===== config.mk =====
export PLATFORM = ihp-sg13g2
export DESIGN_NAME = sobel_frame_stats_flat
export DESIGN_NICKNAME = d
export VERILOG_FILES = /design/src/rtl/sobel_stats_pkg.sv /design/src/rtl/sobel_frame_stats_if.sv /design/src/rtl/sync_edge_det.sv /design/src/rtl/sobel_frame_stats.sv /design/src/flat_wrapper.sv
export SDC_FILE = /design/constraint.sdc
export NUM_CORES = 1
export LEC_CHECK = 0
export BUFFER_PORTS_ARGS = -buffer_cell sg13g2_buf_2
export CAP_MARGIN = 25
export CORE_MARGIN = 25
export CORE_UTILIZATION = 53
export CTS_BUF_LIST = sg13g2_buf_8
export CTS_CLUSTER_DIAMETER = 100
export DETAILED_ROUTE_END_ITERATION = 12
export GPL_TIMING_DRIVEN = 0
export PLACE_DENSITY = 0.77
export RECOVER_POWER = 100
export SLEW_MARGIN = 20
export SYNTH_ARGS = -nofsm -noshare
export SYNTH_HDL_FRONTEND = slang
export SYNTH_SLANG_ARGS = --single-unit

===== constraint.sdc =====
create_clock -name clk -period 3.81 [get_ports clk]
set_clock_uncertainty 0.15 [all_clocks]
set_input_delay 0.381 -clock clk [delete_from_list [all_inputs] [get_ports clk]]
set_output_delay 0.381 -clock clk [all_outputs]
set_load 0.02 [all_outputs]

===== src/rtl/sobel_stats_pkg.sv =====
// Shared types, default widths and the saturating-increment helper for the
// sobel output-stream statistics monitor.
package sobel_stats_pkg;

    typedef enum logic {SYNC, FRAME} stats_state_t;

    localparam int COLORDEPTH_DEF = 8;
    localparam int HV_W_DEF       = 12;
    localparam int EDGE_W_DEF     = 22;
    localparam int FRAME_W        = 16;

    // Counter of 'width' bits: add one unless already all-ones.
    function automatic logic [31:0] sat_inc(input logic [31:0] val, input int unsigned width);
        logic [31:0] top;
        top = (width >= 32) ? '1 : ((32'd1 << width) - 32'd1);
        return (val >= top) ? top : val + 32'd1;
    endfunction

endpackage


===== src/rtl/sobel_frame_stats_if.sv =====
// Pixel stream from the sobel core plus the per-frame summary produced by the monitor.
interface sobel_frame_stats_if #(
    parameter int COLORDEPTH = 8,
    parameter int HV_W       = 12,
    parameter int EDGE_W     = 22
);
    import sobel_stats_pkg::*;

    logic [COLORDEPTH-1:0] red_i;
    logic [COLORDEPTH-1:0] green_i;
    logic [COLORDEPTH-1:0] blue_i;
    logic                  dv_i;
    logic                  hs_i;
    logic                  vs_i;
    logic [HV_W-1:0]       h_active_o;
    logic [HV_W-1:0]       v_active_o;
    logic [EDGE_W-1:0]     edge_cnt_o;
    logic [FRAME_W-1:0]    frame_cnt_o;
    logic                  stats_valid_o;
    logic                  err_o;

    modport master (
        output red_i, green_i, blue_i, dv_i, hs_i, vs_i,
        input  h_active_o, v_active_o, edge_cnt_o, frame_cnt_o, stats_valid_o, err_o
    );

    modport slave (
        input  red_i, green_i, blue_i, dv_i, hs_i, vs_i,
        output h_active_o, v_active_o, edge_cnt_o, frame_cnt_o, stats_valid_o, err_o
    );

endinterface


===== src/rtl/sync_edge_det.sv =====
// Registered rise/fall detector; q is the delayed level aligned with rise/fall.
module sync_edge_det (
    input  logic clk,
    input  logic rst,
    input  logic d,
    output logic q,
    output logic rise,
    output logic fall
);

    always_ff @(posedge clk or negedge rst) begin
        if (!rst) begin
            q    <= 1'b0;
            rise <= 1'b0;
            fall <= 1'b0;
        end else begin
            q    <= d;
            rise <= d & ~q;
            fall <= ~d & q;
        end
    end

endmodule


===== src/rtl/sobel_frame_stats.sv =====
// Monitor on the sobel output stream: per-frame line length, line count and
// edge-pixel count, with a sticky flag for broken line/frame timing.
module sobel_frame_stats
    import sobel_stats_pkg::*;
#(
    parameter int   COLORDEPTH = COLORDEPTH_DEF,
    parameter int   HV_W       = HV_W_DEF,
    parameter int   EDGE_W     = EDGE_W_DEF,
    parameter int   THRESHOLD  = 128,
    parameter logic VS_ACTIVE  = 1'b1
)(
    input  logic                 clk,
    input  logic                 rst,
    input  logic                 err_clr_i,
    sobel_frame_stats_if.slave   bus
);

    logic [COLORDEPTH-1:0] red_p0, green_p0, blue_p0, green_p1;
    logic                  dv_p0, hs_p0, vs_p0;
    logic                  dv_p1, dv_rise_p1, dv_fall_p1;
    logic                  vs_p1, vs_rise_p1, vs_fall_p1;
    logic                  is_edge_p1;
    logic                  err_set;
    logic                  unused_ok;

    stats_state_t          state;
    logic [HV_W-1:0]       pix_cnt, ref_len, line_cnt;
    logic [EDGE_W-1:0]     edge_acc;
    logic [HV_W-1:0]       h_active, v_active;
    logic [EDGE_W-1:0]     edge_cnt;
    logic [FRAME_W-1:0]    frame_cnt;
    logic                  stats_valid, err;

    // ---- stage p0: input registers ----
    always_ff @(posedge clk or negedge rst) begin
        if (!rst) begin
            dv_p0 <= 1'b0;
            hs_p0 <= 1'b0;
            vs_p0 <= 1'b0;
        end else begin
            dv_p0 <= bus.dv_i;
            hs_p0 <= bus.hs_i;
            vs_p0 <= (bus.vs_i == VS_ACTIVE);
        end
    end

    always_ff @(posedge clk) begin
        red_p0   <= bus.red_i;
        green_p0 <= bus.green_i;
        blue_p0  <= bus.blue_i;
        green_p1 <= green_p0;
    end

    // ---- stage p1: edge detection, aligned with green_p1 ----
    sync_edge_det u_dv_det (.clk(clk), .rst(rst), .d(dv_p0), .q(dv_p1), .rise(dv_rise_p1), .fall(dv_fall_p1));
    sync_edge_det u_vs_det (.clk(clk), .rst(rst), .d(vs_p0), .q(vs_p1), .rise(vs_rise_p1), .fall(vs_fall_p1));

    // Red/blue/hs are only held for debug probing.
    assign unused_ok  = ^{red_p0, blue_p0, hs_p0, dv_rise_p1, vs_p1, vs_fall_p1};
    assign is_edge_p1 = int'(green_p1) >= THRESHOLD;

    always_comb begin
        err_set = 1'b0;
        if (state == FRAME) begin
            if (vs_rise_p1)
                err_set = dv_p1 || (pix_cnt != '0);
            else if (dv_fall_p1 && (pix_cnt != '0) && (line_cnt != '0) && (pix_cnt != ref_len))
                err_set = 1'b1;
        end
    end

    // ---- stage p2: accumulate, latch summary ----
    always_ff @(posedge clk or negedge rst) begin
        if (!rst) begin
            state       <= SYNC;
            pix_cnt     <= '0;
            ref_len     <= '0;
            line_cnt    <= '0;
            edge_acc    <= '0;
            h_active    <= '0;
            v_active    <= '0;
            edge_cnt    <= '0;
            frame_cnt   <= '0;
            stats_valid <= 1'b0;
            err         <= 1'b0;
        end else begin
            stats_valid <= 1'b0;
            err         <= err_set | (err & ~err_clr_i);
            case (state)
                SYNC: begin
                    if (vs_rise_p1)
                        state <= FRAME;
                end
                FRAME: begin
                    if (vs_rise_p1) begin
                        h_active    <= ref_len;
                        v_active    <= line_cnt;
                        edge_cnt    <= edge_acc;
                        frame_cnt   <= frame_cnt + 16'd1;
                        stats_valid <= 1'b1;
                        pix_cnt     <= '0;
                        ref_len     <= '0;
                        line_cnt    <= '0;
                        edge_acc    <= '0;
                    end else begin
                        if (dv_p1)
                            pix_cnt <= HV_W'(sat_inc(32'(pix_cnt), HV_W));
                        if (dv_p1 && is_edge_p1)
                            edge_acc <= EDGE_W'(sat_inc(32'(edge_acc), EDGE_W));
                        // A fall with nothing counted is the tail of a pixel dropped at vs.
                        if (dv_fall_p1 && (pix_cnt != '0)) begin
                            line_cnt <= HV_W'(sat_inc(32'(line_cnt), HV_W));
                            if (line_cnt == '0)
                                ref_len <= pix_cnt;
                            pix_cnt <= '0;
                        end
                    end
                end
                default: state <= SYNC;
            endcase
        end
    end

    assign bus.h_active_o    = h_active;
    assign bus.v_active_o    = v_active;
    assign bus.edge_cnt_o    = edge_cnt;
    assign bus.frame_cnt_o   = frame_cnt;
    assign bus.stats_valid_o = stats_valid;
    assign bus.err_o         = err;

endmodule


===== src/flat_wrapper.sv =====
// flat-port wrapper written by rule: the top's interface ports become plain ports
module sobel_frame_stats_flat import sobel_stats_pkg::*;
#(
    parameter int   COLORDEPTH = COLORDEPTH_DEF,
    parameter int   HV_W       = HV_W_DEF,
    parameter int   EDGE_W     = EDGE_W_DEF,
    parameter int   THRESHOLD  = 128,
    parameter logic VS_ACTIVE  = 1'b1
)
  (clk, rst, err_clr_i, bus_red_i, bus_green_i, bus_blue_i, bus_dv_i, bus_hs_i, bus_vs_i, bus_h_active_o, bus_v_active_o, bus_edge_cnt_o, bus_frame_cnt_o, bus_stats_valid_o, bus_err_o);
  sobel_frame_stats_if #(.COLORDEPTH(COLORDEPTH), .HV_W(HV_W), .EDGE_W(EDGE_W)) bus_i ();
  input  logic clk;
  input  logic rst;
  input  logic err_clr_i;
  input wire logic [$bits(bus_i.red_i)-1:0] bus_red_i;
  input wire logic [$bits(bus_i.green_i)-1:0] bus_green_i;
  input wire logic [$bits(bus_i.blue_i)-1:0] bus_blue_i;
  input wire logic [$bits(bus_i.dv_i)-1:0] bus_dv_i;
  input wire logic [$bits(bus_i.hs_i)-1:0] bus_hs_i;
  input wire logic [$bits(bus_i.vs_i)-1:0] bus_vs_i;
  output wire logic [$bits(bus_i.h_active_o)-1:0] bus_h_active_o;
  output wire logic [$bits(bus_i.v_active_o)-1:0] bus_v_active_o;
  output wire logic [$bits(bus_i.edge_cnt_o)-1:0] bus_edge_cnt_o;
  output wire logic [$bits(bus_i.frame_cnt_o)-1:0] bus_frame_cnt_o;
  output wire logic [$bits(bus_i.stats_valid_o)-1:0] bus_stats_valid_o;
  output wire logic [$bits(bus_i.err_o)-1:0] bus_err_o;
  assign bus_i.red_i = bus_red_i;
  assign bus_i.green_i = bus_green_i;
  assign bus_i.blue_i = bus_blue_i;
  assign bus_i.dv_i = bus_dv_i;
  assign bus_i.hs_i = bus_hs_i;
  assign bus_i.vs_i = bus_vs_i;
  assign bus_h_active_o = bus_i.h_active_o;
  assign bus_v_active_o = bus_i.v_active_o;
  assign bus_edge_cnt_o = bus_i.edge_cnt_o;
  assign bus_frame_cnt_o = bus_i.frame_cnt_o;
  assign bus_stats_valid_o = bus_i.stats_valid_o;
  assign bus_err_o = bus_i.err_o;
  sobel_frame_stats #(.COLORDEPTH(COLORDEPTH), .HV_W(HV_W), .EDGE_W(EDGE_W), .THRESHOLD(THRESHOLD), .VS_ACTIVE(VS_ACTIVE)) u_core (.clk(clk), .rst(rst), .err_clr_i(err_clr_i), .bus(bus_i));
endmodule

==> results.md, run 1 <==
- Outcome: finished, violations left
- Failing checks: fanout limit
- Most instantiated library cell after synthesis: dfrbpq_1
- Starting Density: 0.543
- Cell repeated most along the worst path: buf_1
- Resize count post-CTS: 0
- Worst-margin pin slew: 0.417 ns
- Fin crit share: 0.628
- Grt total ovfl: 0
- Cell area after synthesis: 0.0113 mm^2
- Worst setup EP type: register
- PortBufs: 69
- Post-placement cell count: 779
- Hold Path Stages: 0
- Core area: 0.0209 mm^2
- Synth warn: 1
- CTS root buf: buf_8
- XOR/XNOR share of the synthesized area: 0.0358
- PD cells: 281 mW/mm^2
- CP max stage delay: 0.43 ns
- H-tree depth: 5
- Top cells by area, synth: dfrbpq_1 57%, o21ai_1 9.5%, nand2_1 5.3%, mux2_1 2.6%, a21oi_1 2.5%
- VDD IR max: 5.15 mV
- Hold crit path type: reg -> reg
- FP Rows: 38
- Mux contribution to synthesized area: 0.0256
- Num CTS Buffers: 49
- First-pass GRT wire length: 36.1 mm
- Fmax achieved: 0.418 GHz
- Detailed placer's ending HPWL: 17.2 mm
- Die height: 196 um
- Crit. path cell count: 10
- Max-fanout violation count: 1
- CP startpoint kind: register
- Critical-path top delay cell: dlygate4sd3_1
- Syn Area/Cell: 17.3 um^2
- Share of cells above drive strength 1: 0.0767
- CP Class: reg -> reg
- Post-synthesis cell count: 657
- Crit Path Max Fanout: 8
- R2R depth: 10
- Max-cap violation count: 0
- DRC Markers: 0
- CP Cell Sequence: nand3_1, buf_1, buf_1, nor4_1, and4_1, buf_1, dlygate4sd3_1, buf_1, o21ai_1, o21ai_1
- Post-synth top area cell: dfrbpq_1
- Sink Count: 131
- Simple-Gate Fraction of Synth Area: 0.188
- Fin cells: 834
- Final net count: 863
- P_leak: 553 nW
- Top cell type's share of synthesized area: 0.566
- Via count: 5390
- Worst path bufs/invs: 5
- Final-report setup violation count: 0
- Initial antenna violation count: 0
- Maximum clock insertion buffer count: 3
- Die W: 196 um
- Tot GR Track Use: 0.0807
- Fill cells: 1034
- Worst EP required: 3.82 ns
- Register area share after synthesis: 0.566
- I/O pins: 94
- DRT Pass-1 Iters: 4
- Main synth FF type: dfrbpq_1
- CTS tree: built
- Total negative slack: 0 ns
- Largest family of logic cells by synthesized area: simple AND/OR/NAND/NOR gates
- Distinct cells, synth: 31
- Worst-skew pair later-pin latency: 0.30 ns
- Vias/cell: 6.46
- TAP cells: 0
- GPL Wtd Cong: 0.538
- Compound-Gate Fraction of Synth Area: 0.125
- Starting DRT DRC Count: 311
- Total power: 3.76 mW
- Vias in the first global route: 5470
- Worst Path Arrival: 2.40 ns
- Worst path top cell family by delay: buffers and inverters
- Routed WL per cell: 27.6 um
- Die ar.: 0.0385 mm^2
- Post-synth top cells: 131 x dfrbpq_1, 119 x o21ai_1, 83 x nand2_1, 40 x inv_1, 35 x buf_1
- Relative slew slack: 0.834
- ANT cells: 0
- WL final: 23.0 mm
- #FFs+latches synth: 131
- Antenna viol nets, final: 0
- Max-slew violations: 0
- Crit path time final: 2.39 ns
- Area Overhead vs Synth: 18.1%
- Largest net degree at the start of global routing: 17
- Final Hold Vio Count: 0
- FF-to-FF setup slack: 1.42 ns
- Clock transition at the registers of the reported paths: 0.02 ns
- RSZ-0062 raised after global routing: false
## kinds of logic (layout without fill, tap and decap cells)
logic type                Yosys count  count (layout)
AOI/OAI and AO/OA                 155             155
buffers and inverters              92             268
DFF                               131             131
xor gates and xnor gates           28              28
other                               1               2
muxes                              16              16
and+or+nand+nor                   234             234
## placed cells by master, fill, tap and decap left out, types with 11 or more instances in the layout
cell type	n
nor2b_1	12
buf_2	13
o21ai_1	119
nand2_1	83
nor2_1	25
xnor2_1	11
a21oi_1	31
mux2_1	16
nand4_1	19
xor2_1	17
buf_1	158
buf_8	50
inv_1	43
nor4_1	17
dfrbpq_1	131
nand3_1	30
## final timing paths
kind / from / endpoint
setup / recovery: u_core.edge_acc[5]$_DFFE_PN0P_ / u_core.edge_acc[6]$_DFFE_PN0P_
hold reg to reg: u_core.green_p0[7]$_DFF_P_ / u_core.green_p1[7]$_DFF_P_
setup reg to reg: u_core.edge_acc[5]$_DFFE_PN0P_ / u_core.edge_acc[6]$_DFFE_PN0P_
max in group asynchronous: rst / u_core.bus.edge_cnt_o[1]$_DFFE_PN0P_
hold / removal: u_core.green_p0[7]$_DFF_P_ / u_core.green_p1[7]$_DFF_P_
min in group asynchronous: rst / u_core.line_cnt[0]$_DFFE_PN0P_
## power breakdown
part           switching (mW)  internal [mW]
combinational           0.228          0.118
clock                   0.455          0.941
sequential             0.0399           1.98
## per-layer routing
metal   share of wire  wire, um  GRT usage  vias to the layer above
Metal3           0.47     10800      0.135                      194
Metal4          0.042       972    0.00183                        4
Metal1              -         -          -                     2724
Metal5         0.0022        50          0                        -
Metal2           0.49     11200      0.192                     2468
## what timing repair did
action,in CTS,in global routing
hold endpoints to repair,1,2
endpoints found under the setup margin,0,0
setup buffers,0,0
hold buffers,1,2
## state kept, by name (all words and copies together), names as in the netlist
name,cells
u_core.bus.stats_valid_o,1
u_core.pix_cnt,12
u_core.u_dv_det.q,1
u_core.vs_p0,1
u_core.dv_p0,1
u_core.bus.v_active_o,12
u_core.bus.edge_cnt_o,22
u_core.bus.h_active_o,12
u_core.bus.err_o,1
u_core.bus.frame_cnt_o,16
u_core.green_p0,1
u_core.state,1
u_core.u_vs_det.rise,1
u_core.ref_len,12
u_core.u_dv_det.fall,1
u_core.u_vs_det.q,1
u_core.green_p1,1
u_core.edge_acc,22
u_core.line_cnt,12
## through the flow
step                cell area (um^2)  hold WS (ns)  setup slack, ns  utilization
finish                         13400        0.0439             1.42        0.641
global route                   13400        0.0539             1.28        0.641
CTS                            13500       0.00135             1.97        0.648
detailed placement             12300        0.0359             1.97        0.591
global placement               12000        0.0356             1.48        0.573
floorplan                      11300        0.0336             2.40            -
## layout make-up
class	instances	area [um^2]	share of cell area
sequential	131	6420	0.479
clock inverter	3	16.3	0.00122
tie	2	14.5	0.00108
multi-input combinational	433	4210	0.315
timing repair buffer	124	934	0.0698
inverter	40	218	0.0163
buffer	52	419	0.0313
clock buffer	49	1160	0.0863
(Power assumes the default switching activity.)
==> run 2, diff against run 1 <==
Settings changed: PLACE_DENSITY 0.77 to 0.8.
Clock period 3.81 ns to 2.1 ns, I/O delays scaled along.
==> run 2 against run 1 <==
  * The flow still finishes with violations (fanout limit)
  * Register-to-register slack lost 1.3 ns
  * Via count is 0.48% higher
  * First-iteration DRC count increased by 26%
  * Cell area is 0.32% higher
  * Combinational power rose by 86%
  * Wire length increased by 1.7%
  * Die area stayed put
  * Final cell count is 0.24% higher
  * Critical path type unchanged
  * Power grew 82%
  * Global-route usage about the same
  * Critical endpoint is now u_core.pix_cnt[2]$_DFFE_PN0P_
  * Flip-flop and latch count unchanged
  * Clock power up 81%
==> results.md, run 2 (same netlist as run 1, synthesis figures left out) <==
- DRC Markers: 0 (unchanged)
- Fmax achieved: 0.514 GHz (+23%)
- Routed WL per cell: 28.0 um (+1.5%)
- Register area: 0.00642 mm^2 (unchanged)
- Clock transition at the registers of the reported paths: 0.02 ns (about the same)
- Failing checks: fanout limit
- FP Rows: 38 (unchanged)
- Final-report setup violation count: 0 (unchanged)
- Core Util, Final: 0.643 (+0.00208)
- Largest net degree at the start of global routing: 17 (unchanged)
- Worst path top cell family by delay: buffers and inverters
- Fin crit share: 0.926 (+0.299)
- CTS tree: built
- Detailed placer's ending HPWL: 17.6 mm (+2.4%)
- Vias in the first global route: 5335 (-2.5%)
- Maximum clock insertion buffer count: 3 (unchanged)
- H-tree depth: 5 (unchanged)
- Area Overhead vs Synth: 18.5%
- Max-slew violations: 0 (unchanged)
- Sink Count: 131 (unchanged)
- Worst path bufs/invs: 5 (unchanged)
- Placed Area: 0.0124 mm^2 (about the same)
- Post-placement cell count: 780 (+0.13%)
- CP Class: reg -> reg
- CP startpoint kind: register
- CP Cell Sequence: buf_1, buf_1, nor4_1, nand3_1, buf_2, a21oi_1, buf_1, buf_1, o21ai_1, o21ai_1
- Final worst slack: 0.154 ns (-1.26 ns)
- Die height: 196 um (unchanged)
- CP max stage delay: 0.29 ns (-0.14 ns)
- Fill cells: 1022 (-1.2%)
- Most frequent cells in the layout: 158 x buf_1, 131 x dfrbpq_1, 119 x o21ai_1
- Worst Path Arrival: 1.96 ns (-0.44 ns)
- WL final: 23.4 mm (+1.7%)
- RSZ-0062 raised after global routing: false
- Die ar.: 0.0385 mm^2 (unchanged)
- Final net count: 865 (+0.23%)
- Postcts setup bufs: 0 (unchanged)
- Num CTS Buffers: 49 (unchanged)
- Grt total ovfl: 0 (unchanged)
- Max-cap violation count: 0 (unchanged)
- Multi-input gate area: 0.00423 mm^2 (+0.26%)
- Crit Path Max Fanout: 8 (unchanged)
- TAP cells: 0 (unchanged)
- Most common cell after layout, fill and taps aside: buf_1
- Hold crit path type: reg -> reg
- Starting DRT DRC Count: 392 (+26%)
- Starting Density: 0.543 (unchanged)
- Initial antenna violation count: 0 (unchanged)
- Post-place setup slack: 0.200 ns (-1.77 ns)
- DRT Pass-1 Iters: 5 (+1)
- Critical-path top delay cell: nor4_1
- Tot GR Track Use: 0.0809 (+0.000251)
- Relative slew slack: 0.847 (+0.0129)
- Core area: 0.0209 mm^2 (unchanged)
- Worst EP required: 2.11 ns (-1.71 ns)
- Fin cells: 836 (+0.24%)
- Worst-margin pin slew: 0.385 ns (-0.0324 ns)
- Cell repeated most along the worst path: buf_1
- Crit path time final: 1.95 ns (-0.446 ns)
- DR WL Metal4: 891 um (-8.3%)
- PortBufs: 69 (unchanged)
- First-pass GRT wire length: 36.6 mm (+1.4%)
- CTS root buf: buf_8
- Worst-skew pair later-pin latency: 0.30 ns (about the same)
- Antenna viol nets, final: 0 (unchanged)
- I/O pins: 94 (unchanged)
- GPL Wtd Cong: 0.538 (about the same)
- Resize count post-CTS: 0 (unchanged)
- Vias/cell: 6.48 (+0.24%)
- ANT cells: 0 (unchanged)
- Outcome: finished, violations left
- VDD IR max: 13.3 mV (+160%)
- Max-fanout violation count: 1 (unchanged)
- Die W: 196 um (unchanged)
- Metal2 wire length: 12.0 mm (+7.0%)
- Total power: 6.84 mW (+82%)
- Post-route cell area: 0.0134 mm^2 (+0.32%)
- Via count: 5416 (+0.48%)
- Worst setup EP type: register
- P_leak: 554 nW (+0.19%)
- PD cells: 509 mW/mm^2 (+81%)
- Metal3 WL post-DR: 10.5 mm (-2.4%)
- Share of cells above drive strength 1: 0.0801 (+0.00340)
- Final Hold Vio Count: 0 (unchanged)
run 2: cell count changes in the layout (fill, tap and decap cells not counted):
cell,delta
nor4_2,+1
buf_8,+1
buf_2,+1
nor4_1,-1
run 2: path summary, 6_finish.rpt:
check                                               from                               endpoint  slack, ns  cells after the start
setup reg to reg           u_core.pix_cnt[9]$_DFFE_PN0P_          u_core.pix_cnt[2]$_DFFE_PN0P_       0.15                     10
hold reg to reg               u_core.green_p0[7]$_DFF_P_             u_core.green_p1[7]$_DFF_P_       0.04                      0
setup / recovery           u_core.pix_cnt[9]$_DFFE_PN0P_          u_core.pix_cnt[2]$_DFFE_PN0P_       0.15                     10
max in group asynchronous                            rst  u_core.bus.edge_cnt_o[13]$_DFFE_PN0P_       0.86                      5
min in group asynchronous                            rst         u_core.line_cnt[9]$_DFFE_PN0P_       0.16                      2
hold / removal                u_core.green_p0[7]$_DFF_P_             u_core.green_p1[7]$_DFF_P_       0.04                      0
run 2: power by group:
group	switching, mW	internal, mW
clock network	0.822	1.71
registers	0.0739	3.59
logic	0.424	0.218
total	1.32	5.52
run 2: per-layer routing:
layer / part of all wire / track usage
Metal2: 0.51 / 0.201
Metal3: 0.45 / 0.129
Metal4: 0.038 / 0.00137
Metal5: 0 / 0
run 2: what timing repair did:
action	CTS	global route
endpoints found under the setup margin	0	0
endpoints found under the hold margin	4	0
hold buffers	4	0
run 2: cell type report:
type,instances,area share
Inverter,40,0.0162
Buffer,52,0.0319
Timing Repair Buffer,126,0.0713
Multi-Input combinational cell,433,0.315
Clock buffer,49,0.0860
Tie cell,2,0.00108
Sequential cell,131,0.478
Clock inverter,3,0.00122
run 2: per-stage QoR:
| stage | TNS, ns | hold slack (ns) |
|---|---|---|
| after CTS | 0 | 0.0439 |
| after global placement | -2.58 | 0.0356 |
| after global routing | 0 | 0.0502 |
| final | 0 | 0.0420 |
| after floorplan | 0 | 0.0336 |
| after detailed placement | 0 | 0.0356 |
run 2: worst register-to-register path: stages, from the launching register on:
cell	delay, ns
dfrbpq_1	0.16
buf_1	0.08
buf_1	0.15
nor4_1	0.29
nand3_1	0.13
buf_2	0.14
a21oi_1	0.22
buf_1	0.15
buf_1	0.19
o21ai_1	0.10
o21ai_1	0.05
==> run 3, diff against run 2 <==
Settings changed: SYNTH_HIERARCHICAL from default to 1.
==> run 3 against run 2 <==
  * The run still ends with fanout limit unresolved
  * Largest power group unchanged
  * Clock power about the same
  * Largest cell class unchanged
  * Flip-flop and latch count unchanged
  * Setup slack better by 0.041 ns
  * Die area up 0.20%
  * Highest routed layer is now Metal5
==> results.md, run 3 <==
- Largest net degree at the start of global routing: 17 (unchanged)
- Resize count post-CTS: 0 (unchanged)
- Core area: 0.0210 mm^2 (+0.33%)
- First-pass GRT wire length: 36.2 mm (-1.2%)
- Max-slew violations: 0 (unchanged)
- Grt total ovfl: 0 (unchanged)
- CTS root buf: buf_8
- Die ar.: 0.0386 mm^2 (+0.20%)
- Postcts setup bufs: 0 (unchanged)
- Detailed placer's ending HPWL: 16.5 mm (-5.9%)
- Worst Path Arrival: 1.92 ns (-0.04 ns)
- Worst-margin pin slew: 0.342 ns (-0.0424 ns)
- Share of cells above drive strength 1: 0.0955 (+0.0154)
- I/O pins: 94 (unchanged)
- Die W: 196 um (+0.10%)
- CTS tree: built
- Via count: 5225 (-3.5%)
- Post-route cell area: 0.0134 mm^2 (-0.45%)
- Post-placement cell count: 708 (-9.2%)
- PortBufs: 69 (unchanged)
- Area Overhead vs Synth: 17.6%
- Core Util, Final: 0.638 (-0.00497)
- Fin crit share: 0.907 (-0.0195)
- Fin cells: 764 (-8.6%)
- FP Rows: 38 (unchanged)
- Most frequent cells in the layout: 144 x buf_1, 131 x dfrbpq_1, 56 x buf_8
- Max-fanout violation count: 1 (unchanged)
- Most common cell after layout, fill and taps aside: buf_1
- VDD IR max: 30.2 mV (+130%)
- Final-report setup violation count: 0 (unchanged)
- Failing checks: fanout limit
- Crit path time final: 1.90 ns (-0.0409 ns)
- Post-CTS Hold Fix Bufs: 4 (unchanged)
- TAP cells: 0 (unchanged)
- Antenna viol nets, final: 0 (unchanged)
- Max-cap violation count: 0 (unchanged)
- DRC Markers: 0 (unchanged)
- WL final: 22.6 mm (-3.5%)
- Clock transition at the registers of the reported paths: 0.02 ns (about the same)
- Maximum clock insertion buffer count: 3 (unchanged)
- Fmax achieved: 0.525 GHz (+2.1%)
- Crit Path Max Fanout: 8 (unchanged)
- Post-place setup slack: 0.241 ns (+0.0410 ns)
- GPL Wtd Cong: 0.553 (+2.8%)
- Initial antenna violation count: 0 (unchanged)
- Die height: 196 um (+0.10%)
- Synth warn: 6 (+5)
- Starting Density: 0.542 (about the same)
- Worst-skew pair later-pin latency: 0.30 ns (about the same)
- Syn Area/Cell: 19.1 um^2 (+11%)
- Metal2 wire length: 11.0 mm (-7.9%)
- ANT cells: 0 (unchanged)
- Tot GR Track Use: 0.0798 (-0.00106)
- Outcome: finished, violations left
- Post-synthesis cell count: 594 (-9.6%)
- DRT Pass-1 Iters: 5 (unchanged)
- Worst EP required: 2.12 ns (about the same)
- H-tree depth: 5 (unchanged)
- RSZ-0062 raised after global routing: false
- PD cells: 516 mW/mm^2 (+1.3%)
- CP Class: reg -> reg
- CP startpoint kind: register
- DR WL Metal4: 1.32 mm (+48%)
- Vias/cell: 6.84 (+5.6%)
- Num CTS Buffers: 49 (unchanged)
- Min Hold Slack: 0.0470 ns (+0.00496 ns)
- Relative slew slack: 0.863 (+0.0169)
- Final net count: 793 (-8.3%)
- Final Hold Vio Count: 0 (unchanged)
- Final worst slack: 0.195 ns (+0.0409 ns)
- Placed Area: 0.0123 mm^2 (-0.28%)
- Hold crit path type: reg -> reg
- Worst setup EP type: register
- Vias in the first global route: 5298 (-0.69%)
- Sink Count: 131 (unchanged)
- Metal3 WL post-DR: 10.2 mm (-3.2%)
- P_leak: 568 nW (+2.5%)
- Starting DRT DRC Count: 378 (-3.6%)
- Cell area after synthesis: 0.0114 mm^2 (+0.27%)
- Routed WL per cell: 29.6 um (+5.6%)
[run 3: critical path, stage by stage, from the launching register on]
cell	delay, ns
dfrbpq_1	0.19
buf_8	0.08
buf_1	0.15
nand4_1	0.14
buf_4	0.14
or4_2	0.28
nor4_2	0.19
nand3_1	0.13
buf_4	0.10
buf_1	0.15
nand3_1	0.08
[run 3: per-layer routing]
metal,global-route usage,part of all wire,vias up
Metal5,0,0.0012,-
Metal2,0.200,0.49,2451
Metal1,-,-,2528
Metal4,0.00296,0.059,4
Metal3,0.125,0.45,242
[run 3: layout make-up]
cell class	count	area, um^2
clock buffers	49	1160
tie cells	2	14.5
plain buffers	50	519
multi-input cells	392	4250
inverters	20	109
flip-flops and latches	131	6420
clock inverters	3	16.3
fillers	999	7590
repair buffers	117	893
[run 3: power by group]
group | internal [mW] | switching [mW] | total, mW
clock network | 1.71 | 0.805 | 2.51
registers | 3.63 | 0.107 | 3.74
logic | 0.288 | 0.365 | 0.653
total | 5.62 | 1.28 | 6.90
[run 3: worst paths after layout]
| check | from | slack [ns] | end | cells after the start |
|---|---|---|---|---|
| setup / recovery | u_core/edge_acc[0]$_DFFE_PN0P_ | 0.20 | u_core/edge_acc[19]$_DFFE_PN0P_ | 10 |
| hold / removal | u_core/green_p0[7]$_DFF_P_ | 0.05 | u_core/green_p1[7]$_DFF_P_ | 0 |
| setup reg to reg | u_core/edge_acc[0]$_DFFE_PN0P_ | 0.20 | u_core/edge_acc[19]$_DFFE_PN0P_ | 10 |
| hold reg to reg | u_core/green_p0[7]$_DFF_P_ | 0.05 | u_core/green_p1[7]$_DFF_P_ | 0 |
| max in group asynchronous | rst | 0.86 | u_core/ref_len[6]$_DFFE_PN0P_ | 5 |
| min in group asynchronous | rst | 0.23 | u_core/bus.frame_cnt_o[15]$_DFFE_PN0P_ | 2 |
[run 3: per-stage QoR]
step / setup TNS [ns] / power (mW)
floorplan: 0 / 4.17
global placement: -1.27 / 4.40
detailed placement: 0 / 4.44
CTS: 0 / 6.95
global route: 0 / 7.12
finish: 0 / 6.90
